File: src/rtl/musa_ctrl_pkg.sv
// musa_ctrl_pkg
//   Shared control definitions for the MUSA core: opcode constants, the
//   stage encoding driven on musa_stage_sequencer.stage, instruction
//   classes and the opcode -> class mapping. The opcode decoder imports
//   the same package so both blocks agree on encodings.
package musa_ctrl_pkg;

  // Opcodes
  localparam logic [5:0] OP_R_TYPE = 6'b000000;
  localparam logic [5:0] OP_ADDI   = 6'b001000;
  localparam logic [5:0] OP_ANDI   = 6'b001100;
  localparam logic [5:0] OP_ORI    = 6'b001101;
  localparam logic [5:0] OP_SUBI   = 6'b001110;
  localparam logic [5:0] OP_LW     = 6'b100011;
  localparam logic [5:0] OP_SW     = 6'b101011;
  localparam logic [5:0] OP_HALT   = 6'b000010;
  localparam logic [5:0] OP_CALL   = 6'b000011;
  localparam logic [5:0] OP_RET    = 6'b000111;
  localparam logic [5:0] OP_JR     = 6'b000100;
  localparam logic [5:0] OP_JPC    = 6'b001001;
  localparam logic [5:0] OP_BRFL   = 6'b000101;
  localparam logic [5:0] OP_NOP    = 6'b111111;

  // Width of the memory wait counter; large enough for a timeout of 255.
  localparam int TIMER_W = 8;

  // Stage encoding as seen on the stage output.
  typedef enum logic [2:0] {
    STG_IFH  = 3'b000,
    STG_ID   = 3'b001,
    STG_EX   = 3'b010,
    STG_MEM  = 3'b011,
    STG_WB   = 3'b100,
    STG_HALT = 3'b111
  } stage_e;

  typedef enum logic [2:0] {
    CLS_ALU,
    CLS_LOAD,
    CLS_STORE,
    CLS_HALT,
    CLS_CTRL
  } iclass_e;

  // Anything not explicitly ALU/LOAD/STORE/HALT is a control-flow (or
  // unknown) instruction that finishes in EX.
  function automatic iclass_e classify(input logic [5:0] op);
    iclass_e cls;
    case (op)
      OP_R_TYPE, OP_ADDI, OP_ANDI, OP_ORI, OP_SUBI: cls = CLS_ALU;
      OP_LW:                                        cls = CLS_LOAD;
      OP_SW:                                        cls = CLS_STORE;
      OP_HALT:                                      cls = CLS_HALT;
      default:                                      cls = CLS_CTRL;
    endcase
    return cls;
  endfunction

endpackage

File: src/rtl/musa_mem_wait_timer.sv
// musa_mem_wait_timer
//   Counts consecutive cycles spent waiting on mem_ready and flags the
//   cycle on which the count reaches MEM_TIMEOUT.
// Ports:
//   clk       in   clock
//   reset     in   synchronous active-high reset
//   i_clear   in   zero the counter (has priority over i_enable)
//   i_enable  in   this cycle is a wait cycle; count it
//   o_timeout out  this wait cycle is the MEM_TIMEOUT-th in a row
module musa_mem_wait_timer
  import musa_ctrl_pkg::*;
#(
  parameter int MEM_TIMEOUT = 15
) (
  input  logic clk,
  input  logic reset,
  input  logic i_clear,
  input  logic i_enable,
  output logic o_timeout
);

  localparam logic [TIMER_W-1:0] LAST_WAIT = TIMER_W'(MEM_TIMEOUT - 1);

  logic [TIMER_W-1:0] r_count;

  always_ff @(posedge clk) begin
    if (reset) begin
      r_count <= '0;
    end else if (i_clear) begin
      r_count <= '0;
    end else if (i_enable) begin
      r_count <= r_count + TIMER_W'(1);
    end
  end

  // Counting this cycle makes the count reach MEM_TIMEOUT.
  assign o_timeout = i_enable && (r_count == LAST_WAIT);

endmodule

File: src/rtl/musa_stage_sequencer.sv
// musa_stage_sequencer
//   Multi-cycle stage sequencer for the MUSA core. Steps IFH/ID/EX/MEM/WB,
//   skipping stages an instruction class does not need, stalls on
//   mem_ready, parks in HALT until resume, and faults into HALT (sticky
//   mem_err) when a memory wait exceeds MEM_TIMEOUT cycles.
// Ports:
//   clk, reset        clock, synchronous active-high reset
//   opcode[5:0]       instruction opcode, captured at the end of ID
//   mem_ready         memory access complete (used in IFH and MEM only)
//   resume            leave HALT (used in HALT only)
//   stage[2:0]        current stage encoding
//   fetch_en..wb_en   one-hot stage enables
//   halted            stage is HALT
//   write_pc          PC update strobe, combinational
//   mem_err           sticky memory timeout flag
//   instr_count       retired instruction counter (wraps)
module musa_stage_sequencer
  import musa_ctrl_pkg::*;
#(
  parameter int MEM_TIMEOUT = 15,
  parameter int CNT_W       = 16
) (
  input  logic             clk,
  input  logic             reset,
  input  logic [5:0]       opcode,
  input  logic             mem_ready,
  input  logic             resume,
  output logic [2:0]       stage,
  output logic             fetch_en,
  output logic             decode_en,
  output logic             exec_en,
  output logic             mem_en,
  output logic             wb_en,
  output logic             write_pc,
  output logic             halted,
  output logic             mem_err,
  output logic [CNT_W-1:0] instr_count
);

  stage_e           r_state;
  stage_e           w_next_state;
  logic [5:0]       r_opcode_q;
  logic             r_mem_err;
  logic             r_fault_halt;   // current HALT was entered by a timeout
  logic [CNT_W-1:0] r_instr_count;

  iclass_e w_class;
  logic    w_pc_step;     // leaving EX/MEM/WB for IFH: instruction retires
  logic    w_resume_pc;   // resume from an instruction HALT
  logic    w_halt_entry;  // HALT instruction retires on entry to HALT
  logic    w_fault;       // memory wait timed out this cycle
  logic    w_in_wait;
  logic    w_enter_wait;
  logic    w_timer_en;
  logic    w_timer_clear;
  logic    w_timeout;

  assign w_class = classify(r_opcode_q);

  assign w_in_wait     = (r_state == STG_IFH) || (r_state == STG_MEM);
  assign w_enter_wait  = (w_next_state != r_state) &&
                         ((w_next_state == STG_IFH) || (w_next_state == STG_MEM));
  assign w_timer_en    = w_in_wait && !mem_ready;
  assign w_timer_clear = mem_ready || w_enter_wait;

  musa_mem_wait_timer #(
    .MEM_TIMEOUT (MEM_TIMEOUT)
  ) u_wait_timer (
    .clk       (clk),
    .reset     (reset),
    .i_clear   (w_timer_clear),
    .i_enable  (w_timer_en),
    .o_timeout (w_timeout)
  );

  always_comb begin
    w_next_state = r_state;
    w_pc_step    = 1'b0;
    w_resume_pc  = 1'b0;
    w_halt_entry = 1'b0;
    w_fault      = 1'b0;
    case (r_state)
      STG_IFH: begin
        if (mem_ready) begin
          w_next_state = STG_ID;
        end else if (w_timeout) begin
          w_next_state = STG_HALT;
          w_fault      = 1'b1;
        end
      end
      STG_ID: w_next_state = STG_EX;
      STG_EX: begin
        case (w_class)
          CLS_ALU:              w_next_state = STG_WB;
          CLS_LOAD, CLS_STORE:  w_next_state = STG_MEM;
          CLS_HALT: begin
            w_next_state = STG_HALT;
            w_halt_entry = 1'b1;
          end
          default: begin
            w_next_state = STG_IFH;
            w_pc_step    = 1'b1;
          end
        endcase
      end
      STG_MEM: begin
        if (mem_ready) begin
          if (w_class == CLS_LOAD) begin
            w_next_state = STG_WB;
          end else begin
            w_next_state = STG_IFH;
            w_pc_step    = 1'b1;
          end
        end else if (w_timeout) begin
          w_next_state = STG_HALT;
          w_fault      = 1'b1;
        end
      end
      STG_WB: begin
        w_next_state = STG_IFH;
        w_pc_step    = 1'b1;
      end
      STG_HALT: begin
        if (resume) begin
          w_next_state = STG_IFH;
          // After a timeout the faulted instruction is refetched, so the
          // PC must not advance.
          w_resume_pc  = !r_fault_halt;
        end
      end
      default: w_next_state = STG_IFH;
    endcase
  end

  always_ff @(posedge clk) begin
    if (reset) begin
      r_state       <= STG_IFH;
      r_opcode_q    <= '0;
      r_mem_err     <= 1'b0;
      r_fault_halt  <= 1'b0;
      r_instr_count <= '0;
    end else begin
      r_state <= w_next_state;
      if (r_state == STG_ID) begin
        r_opcode_q <= opcode;
      end
      if (w_fault) begin
        r_mem_err    <= 1'b1;
        r_fault_halt <= 1'b1;
      end else if (w_halt_entry) begin
        r_fault_halt <= 1'b0;
      end
      if (w_pc_step || w_halt_entry) begin
        r_instr_count <= r_instr_count + CNT_W'(1);
      end
    end
  end

  assign stage       = r_state;
  assign fetch_en    = (r_state == STG_IFH);
  assign decode_en   = (r_state == STG_ID);
  assign exec_en     = (r_state == STG_EX);
  assign mem_en      = (r_state == STG_MEM);
  assign wb_en       = (r_state == STG_WB);
  assign halted      = (r_state == STG_HALT);
  // Reset overrides any transition, so no strobe in a reset cycle.
  assign write_pc    = !reset && (w_pc_step || w_resume_pc);
  assign mem_err     = r_mem_err;
  assign instr_count = r_instr_count;

endmodule
File: config.mk
export PLATFORM = asap7
export DESIGN_NAME = musa_stage_sequencer
export DESIGN_NICKNAME = d
export VERILOG_FILES = /design/src/rtl/musa_ctrl_pkg.sv /design/src/rtl/musa_mem_wait_timer.sv /design/src/rtl/musa_stage_sequencer.sv
export SDC_FILE = /design/constraint.sdc
export NUM_CORES = 1
export LEC_CHECK = 0
export BUFFER_PORTS_ARGS = -buffer_cell BUFx2_ASAP7_75t_R
export CAP_MARGIN = 5
export CORE_UTILIZATION = 40
export CORNER = BC
export CTS_CLUSTER_DIAMETER = 10
export DETAILED_ROUTE_END_ITERATION = 6
export MAX_ROUTING_LAYER = M5
export PLACE_DENSITY_LB_ADDON = 0.1
export SYNTH_ARGS = -nofsm -noshare
export SYNTH_HDL_FRONTEND = slang
export SYNTH_SLANG_ARGS = --single-unit
export TNS_END_PERCENT = 5
File: constraint.sdc
# times in ps, capacitances in fF
create_clock -name clk -period 280 [get_ports clk]
set_input_delay 42 -clock clk [delete_from_list [all_inputs] [get_ports clk]]
set_output_delay 42 -clock clk [all_outputs]
set_load 1 [all_outputs]
* Word level (Yosys, flattened, before mapping)
Cells that the tools add are included.
** Storage, ports and cells
- Bits in writable memories :: 0
- Output and inout bits :: 27
- Flip-flop bits (word level) :: 35
- Latch bits :: 0
- Word-level logic and storage cells :: 69
- Bits of input ports :: 10
- Memories :: 0
- ROM bits :: 0
** Cells by class
- $add $sub $neg :: 2
- Eq/ne operators :: 18
- Shift-type cells :: 0
- Reduce and logical (&&, ||, !) cells :: 22
- Magnitude comparators :: 0
- Muxes and demuxes :: 21
- Bitwise operators :: 0
- Divide/modulo/power cells :: 0
- Multipliers :: 0
** Operators by type and width (count)
- $eq A6 B4 Y1 const B :: 4
- $add A16 B1 Y16 const B :: 1
- $eq A3 B2 Y1 const B :: 5
- $mux W3 :: 5
- $pmux W3 S5 :: 1
- $eq A6 B6 Y1 const B :: 2
- $mux W1 :: 12
- $pmux W3 S4 :: 1
- $logic_not A3 Y1 :: 3
- $pmux W3 S3 :: 1
- $add A8 B1 Y8 const B :: 1
- $eq A8 B4 Y1 const B :: 1
- $eq A3 B1 Y1 const B :: 2
- $eq A3 B3 Y1 const B :: 2
- $eq A6 B2 Y1 const B :: 1
- $logic_not A6 Y1 :: 1
- $reduce_or A2 Y1 :: 3
- $logic_or A1 B1 Y1 :: 5
- $reduce_or A5 Y1 :: 1
- $logic_and A1 B1 Y1 :: 4
- $reduce_or A4 Y1 :: 1
- $logic_not A1 Y1 :: 3
- $ne A3 B3 Y1 :: 1
- $pmux W1 S3 :: 1
- $reduce_bool A2 Y1 :: 1

* Longest topological paths before layout
Gate-level depths: netlist of the first run.
- Depth after elaboration :: 12
- Gate-level depth with buffers :: 9
- Mapped depth without buffers :: 6

* Modules after synthesis
Synthesis of the first run repeated with hierarchy kept, for this count alone.
** Unflattened totals
- Cell total of the unflattened synthesis :: 231
- Area, all modules :: 28.606 um^2
** Modules (own cells, without submodules)
- musa_stage_sequencer :: instances 1, cells an instance 194, sequential area each 7.873 um^2, area each 23.343 um^2
- musa_mem_wait_timer :: instances 1, cells an instance 37, sequential area each 2.333 um^2, area each 5.263 um^2

* Least setup slack after synthesis of the first run
OpenSTA, ideal clock, no wires.
- Kind :: register -> register
- Start point :: register r_state[0], in the netlist stage[0]
- End point :: register u_wait_timer.r_count[5]
- Setup slack :: 56.3 ps
- Stages on the path, launching flop included :: 9
- Arrival time :: 208.4 ps
- Data required time :: 264.7 ps
- Path buffers :: 2
- Period minus slack after synthesis :: 223.7 ps
- Library setup time :: 15.3 ps
- Cells stage by stage :: DFFHQNx1 BUFx6f XOR2x2 OR5x1 BUFx2 OR3x1 OR2x2 XOR2x2 AND3x1
** Between the ends
- Word-level cells in the longest chain between the ends :: 12
** RTL lines
- start, declared :: line musa_stage_sequencer.sv:40 : stage_e r_state;
- start signal, assigned :: line musa_stage_sequencer.sv:143 : r_state <= w_next_state;
- $eq A3 B2 Y1 / $logic_not A3 Y1 (equally long branches) :: line musa_stage_sequencer.sv:60, musa_stage_sequencer.sv:82
- $logic_or A1 B1 Y1 :: line musa_stage_sequencer.sv:60 : assign w_in_wait = (r_state == STG_IFH) || (r_state == STG_MEM);
- $logic_and A1 B1 Y1 :: line musa_stage_sequencer.sv:63 : assign w_timer_en = w_in_wait && !mem_ready;
- $logic_and A1 B1 Y1 :: line musa_mem_wait_timer.sv:37 : assign o_timeout = i_enable && (r_count == LAST_WAIT);
- $mux W3 :: line musa_stage_sequencer.sv:86, musa_stage_sequencer.sv:114
- $mux W3, on equally long branches :: line musa_stage_sequencer.sv:107, musa_stage_sequencer.sv:84
- $pmux W3 S5 :: line musa_stage_sequencer.sv:82 : case (r_state)
- $eq A3 B2 Y1 / $logic_not A3 Y1 (equally long branches) :: line musa_stage_sequencer.sv:62 : ((w_next_state == STG_IFH) || (w_next_state == STG_MEM));
- $logic_or A1 B1 Y1 :: line musa_stage_sequencer.sv:62
- $logic_and A1 B1 Y1 :: line musa_stage_sequencer.sv:61 : assign w_enter_wait = (w_next_state != r_state) &&
- $logic_or A1 B1 Y1 :: line musa_stage_sequencer.sv:64 : assign w_timer_clear = mem_ready || w_enter_wait;
- $reduce_or A2 Y1 (no source line)
- end signal, assigned :: line musa_mem_wait_timer.sv:32 : r_count <= r_count + TIMER_W'(1);
- end, declared :: line musa_mem_wait_timer.sv:24 : logic [TIMER_W-1:0] r_count;
Parallel ways exist; a longest one is shown, timed or not.
A chain may end at the register's enable or synchronous reset.

* Worst setup path in the final report of the first run
- Start point :: register r_state[0], in the netlist stage[0]
- End point :: output port write_pc
** Between the ends
- Word-level cells in the longest chain between the ends :: 4
** RTL lines
- $eq A3 B3 Y1 / $eq A3 B2 Y1 (equally long branches) :: line musa_stage_sequencer.sv:82
- $pmux W1 S3 / $mux W1 (equally long branches) :: line musa_stage_sequencer.sv:82
- $logic_or A1 B1 Y1 (*) :: line musa_stage_sequencer.sv:167 : assign write_pc = !reset && (w_pc_step || w_resume_pc);
- $logic_and A1 B1 Y1 (*) :: line musa_stage_sequencer.sv:167
- end, declared :: line musa_stage_sequencer.sv:34 : output logic write_pc,
Mark *: on every way between the ends. The rest lies on a longest branch, timed or not.

==> impl_metrics.env, run 1 <==
export IMPL_status="completed"
export IMPL_syn_mean_instance_area_um2=0.127
export IMPL_cts_buffer_depth=2
export IMPL_drt_wl_total_um=533
export IMPL_fin_nets=273
export IMPL_grt_ovfl_total=0
export IMPL_hold_class="in -> reg"
export IMPL_power_density_mw_per_mm2=13100
export IMPL_critical_path_max_stage_delay_ps=68
export IMPL_syn_cell_area_um2=29.1
export IMPL_critPathKind="reg -> out"
export IMPL_synth_xor_area_share_pct=4.40
export IMPL_max_freq_mhz=3860
export IMPL_maxCapViolCount=0
export IMPL_synth_top_area_share_pct=35.0
export IMPL_worst_pin_slew_ps=71.3
export IMPL_numCtsBuffers=5
export IMPL_leakage_nw=21.1
export IMPL_die_h_um=10.5
export IMPL_grtUsageTotal_pct=7.84
export IMPL_ys_top_cells_by_count="DFFHQNx1, INVx1, AND3x1"
export IMPL_ys_seq_area_share_pct=35.0
export IMPL_rsz0062_at_grt="false"
export IMPL_dr_wl_m3_um=233
export IMPL_setup_violations=0
export IMPL_die_area_um2=111
export IMPL_crit_required_ps=238
export IMPL_worst_setup_path_end_kind="output port"
export IMPL_comb_power_share_pct=24.4
export IMPL_layout_drive_gt1_share_pct=38.8
export IMPL_synth_cell_types=35
export IMPL_synthTopCellsByArea="DFFHQNx1, OAI21x1, AND3x1"
export IMPL_die_w_um=10.5
export IMPL_dp_cells=318
export IMPL_fin_skew_ps=3.05
export IMPL_vias=2089
export IMPL_cp_max_fo=10
export IMPL_synth_cells=230
export IMPL_async_flop_share_pct=0
export IMPL_fin_setup_tns_ps=0
export IMPL_p_int_mw=0.310
export IMPL_fin_crit_sh_pct=92.5
export IMPL_path_buf_inv=2
export IMPL_placed_area_um2=32.7
export IMPL_synth_fa_ha_area_share_pct=0
export IMPL_r2r_slack_ps=29
export IMPL_pwr_share_clk_pct=27.2
export IMPL_synth_compound_area_share_pct=21.9
export IMPL_via_per_inst=6.43
export IMPL_postCtsSetupBuffers=0
export IMPL_cts_sinks=35
export IMPL_io_buffers=36
export IMPL_peakVddDrop_mv=2.71
export IMPL_diodes=0
export IMPL_core_um2=71.0
export IMPL_rows=31
export IMPL_p_switching_mw=0.129
export IMPL_fin_cells=325
export IMPL_grt_pass1_wl_um=873
export IMPL_gp_congestion=0.573
export IMPL_crit_chain="INVx2 -> OR3x1 -> OR4x1 -> NAND2x1 -> OA21x2 -> BUFx2"
export IMPL_pin_count=37
export IMPL_hold_viol=0
export IMPL_postCtsResizedCells=0
export IMPL_wirelength_m2_um=248
export IMPL_route_m4_wl_um=32
export IMPL_hpwl_um=394
export IMPL_area_delta_synth_final_pct=14.6
export IMPL_drt_iter0_drc=50
export IMPL_syn_nets=240
export IMPL_ys_ff_latch=35
export IMPL_synth_warnings=1
export IMPL_synthSimpleGateAreaFrac_pct=29.2
export IMPL_dr_pass1_iters=4
export IMPL_fin_area_um2=33.4
export IMPL_total_power_mw=0.439
export IMPL_grt_pass1_vias=1980
export IMPL_highest_layer="M5"
export IMPL_h_tree_depth=2
export IMPL_seq_power_share_pct=48.4
export IMPL_crit_slowest_cell="DFFHQNx1"
export IMPL_yosys_area_top_type="DFFHQNx1"
export IMPL_grt_max_degree=19
export IMPL_drc_errors=0
export IMPL_path_delay_family="flip-flops"
export IMPL_cts_tree="done"
export IMPL_synth_most_common_cell="DFFHQNx1"
export IMPL_startpoint_type="flip-flop"
export IMPL_slew_headroom_pct=77.7
export IMPL_synth_comb_area_leader="simple AND/OR/NAND/NOR gates"
export IMPL_slew_violations=0
export IMPL_wl_per_cell_um=1.64
export IMPL_p_sw_share_pct=29.4
export IMPL_post_route_min_period_ps=259
export IMPL_postCtsHoldBufs=0
export IMPL_ant_nets=0
export IMPL_root_buffer="BUFx2"
export IMPL_arrival_ps=217
export IMPL_start_util_pct=41.1
export IMPL_synth_flop_cell="DFFHQNx1"
export IMPL_insertion_delay_ps=38
export IMPL_clkTransAtPathRegs_ps=23
-- power by group through the flow --
stage	clock network (mW)	registers [mW]	logic, mW
finish	0.119	0.213	0.107
global route	0.128	0.213	0.113
CTS	0.123	0.212	0.108
detailed placement	0	0.220	0.107
global placement	0	0.220	0.108
floorplan	0	0.215	0.0979
-- routing by layer --
metal	vias up	GRT usage (%)
M7	-	-
M6	0	-
M5	0	1.95
M4	25	1.95
M3	100	10.5
M2	1099	15.2
M1	865	-
-- cells in the final DEF, fill, tap and decap left out, types with 11 or more instances in the layout --
| master | synthesis | final |
|---|---|---|
| AND3x1 | 15 | 15 |
| BUFx2 | 7 | 41 |
| DFFHQNx1 | 35 | 35 |
| INVx1 | 28 | 28 |
| NAND2x1 | 13 | 13 |
| OA211x2 | 11 | 11 |
| OAI21x1 | 13 | 13 |
| OR3x1 | 13 | 13 |
-- cells by family (layout without fill, tap and decap cells) --
kind of cell,after synthesis,after routing
compound gates,53,53
simple gates,89,89
xor+xnor,8,8
buf+inv,45,78
flops,35,35
-- sequential cells by signal, summed over array words and instances, names as in the netlist --
| signal | cells |
|---|---|
| instr_count | 16 |
| mem_err | 1 |
| r_fault_halt | 1 |
| r_opcode_q | 6 |
| stage | 3 |
| u_wait_timer.r_count | 8 |
-- worst paths after layout --
| kind | start | end | cells past startpoint |
|---|---|---|---|
| max | stage[0] | write_pc | 6 |
| min | opcode[4] | r_opcode_q[4] | 2 |
| max reg2reg | stage[0] | instr_count[12] | 7 |
| min reg2reg | mem_err | mem_err | 1 |
-- cell type report --
cell class,count,area [µm²]
repair buffers,40,3.09
clock buffers,7,0.714
flip-flops and latches,35,10.2
fillers,412,37.6
inverters,31,1.40
well taps,62,1.81
multi-input cells,150,16.2
-- per-stage QoR --
stage	hold WS [ps]	util, %	worst slack [ps]
2_1_floorplan	35.4	-	56.3
3_3_place_gp	37.0	46.0	32.9
3_5_place_dp	37.1	46.0	32.4
4_1_cts	21.2	47.1	20.7
5_1_grt	19.4	47.1	11.3
6_report	22.3	47.1	21.1
(Power assumes the default switching activity.)
==> run 2: changes to the inputs <==
--- a/config.mk
+++ b/config.mk
@@ -7,7 +7,7 @@
 export LEC_CHECK = 0
 export BUFFER_PORTS_ARGS = -buffer_cell BUFx2_ASAP7_75t_R
 export CAP_MARGIN = 5
-export CORE_UTILIZATION = 40
+export CORE_UTILIZATION = 50
 export CORNER = BC
 export CTS_CLUSTER_DIAMETER = 10
 export DETAILED_ROUTE_END_ITERATION = 6
==> run 2 against run 1 <==
Compared with the run above: core utilization up 13 points; die area is 16% lower; count of clock-buffer cells in the layout is 1 higher; combinational power is essentially flat; global-route usage up 0.99 points; non-clock buffer count stayed put; sequential power is essentially flat; clock power shrank 8%; cell count is 2.2% lower; largest power group unchanged; highest routed layer unchanged.
==> impl_metrics.env, run 2 (synthesized netlist as in run 1, its figures left out) <==
export IMPL_status="completed"
export IMPL_grt_ovfl_total=0
export IMPL_fin_crit_sh_pct=92.6
export IMPL_most_common_layout_cells="BUFx2, DFFHQNx1, INVx1, AND3x1"
export IMPL_fin_area_um2=33.1
export IMPL_worst_pin_slew_ps=71.0
export IMPL_maxCapViolCount=0
export IMPL_diodes=0
export IMPL_arrival_ps=217
export IMPL_placed_area_um2=32.4
export IMPL_numCtsBuffers=5
export IMPL_critPathKind="reg -> out"
export IMPL_max_freq_mhz=3860
export IMPL_grt_pass1_vias=1855
export IMPL_hold_ws_ps=21.3
export IMPL_dr_pass1_iters=4
export IMPL_fin_nets=273
export IMPL_critPathLaunch="stage[0]"
export IMPL_hold_viol=0
export IMPL_core_um2=55.1
export IMPL_largest_reg_flops=16
export IMPL_cts_buffer_depth=2
export IMPL_total_power_mw=0.426
export IMPL_dp_cells=310
export IMPL_wl_per_cell_um=1.59
export IMPL_peakVddDrop_mv=2.61
export IMPL_drt_wl_total_um=505
export IMPL_start_util_pct=52.9
export IMPL_fin_setup_tns_ps=0
export IMPL_die_w_um=9.63
export IMPL_die_area_um2=92.8
export IMPL_hpwl_um=370
export IMPL_clkTransAtPathRegs_ps=24
export IMPL_rows=27
export IMPL_final_core_util_pct=60.0
export IMPL_hold_class="in -> reg"
export IMPL_crit_required_ps=238
export IMPL_area_delta_synth_final_pct=13.5
export IMPL_h_tree_depth=2
export IMPL_cts_tree="done"
export IMPL_layout_commonest_cell="BUFx2"
export IMPL_insertion_delay_ps=38
export IMPL_drc_errors=0
export IMPL_post_route_min_period_ps=259
export IMPL_vias=2116
export IMPL_cp_max_fo=10
export IMPL_layout_drive_gt1_share_pct=39.0
export IMPL_grt_max_degree=29
export IMPL_cts_sinks=35
export IMPL_grt_pass1_wl_um=799
export IMPL_postCtsHoldBufs=0
export IMPL_postCtsResizedCells=0
export IMPL_fin_skew_ps=3.21
export IMPL_grtUsageTotal_pct=8.84
export IMPL_postCtsSetupBuffers=0
export IMPL_drt_iter0_drc=53
export IMPL_power_density_mw_per_mm2=12900
export IMPL_worst_setup_path_end_kind="output port"
export IMPL_leakage_nw=20.9
export IMPL_gp_congestion=0.558
export IMPL_pin_count=37
export IMPL_via_per_inst=6.65
export IMPL_reg2reg_from="stage[0]"
export IMPL_slew_violations=0
export IMPL_slew_headroom_pct=77.8
export IMPL_ant_nets=0
export IMPL_root_buffer="BUFx2"
export IMPL_fin_ws_ps=20.7
export IMPL_io_buffers=36
export IMPL_setup_violations=0
export IMPL_place_ws_ps=45.5
export IMPL_hp_start="opcode[4]"
export IMPL_rsz0062_at_grt="false"
export IMPL_fin_cells=318
export IMPL_die_h_um=9.63
export IMPL_startpoint_type="flip-flop"
run 2: cell count changes in the layout (fill, tap and decap cells not counted), sizes merged:
cell,change
BUF,+1
run 2: worst paths after layout:
| check | endpoint | slack, ps | cells past startpoint |
|---|---|---|---|
| worst max-delay path | write_pc | 21 | 6 |
| worst min-delay path | r_opcode_q[4] | 21 | 2 |
| worst max register to register | instr_count[12] | 42 | 7 |
| worst min register to register | mem_err | 37 | 1 |
run 2: layout make-up:
| class | count | area, µm² |
|---|---|---|
| inverters | 31 | 1.40 |
| well taps | 54 | 1.57 |
| clock buffers | 8 | 0.671 |
| multi-input cells | 150 | 16.2 |
| repair buffers | 40 | 3.03 |
| flip-flops and latches | 35 | 10.2 |
| fillers | 322 | 22.1 |
run 2: per-layer routing:
layer | routed length [µm] | track usage (%) | vias to the layer above
M1 | - | - | 866
M2 | 208 | 14.9 | 1131
M3 | 236 | 12.9 | 90
M4 | 34 | 2.99 | 29
M5 | 25 | 2.37 | 0
M6 | 0 | - | 0
M7 | 0 | - | -
run 2: power breakdown:
part	switching (mW)	total [mW]	internal (mW)
logic	0.0534	0.105	0.0519
clock network	0.0633	0.109	0.0457
registers	0.0121	0.211	0.199
run 2: worst max-delay path, cell delays in order, from the launching register on:
cell      delay, ps
DFFHQNx1         68
INVx2            16
OR3x1            25
OR4x1            28
NAND2x1          12
OA21x2           16
BUFx2            13
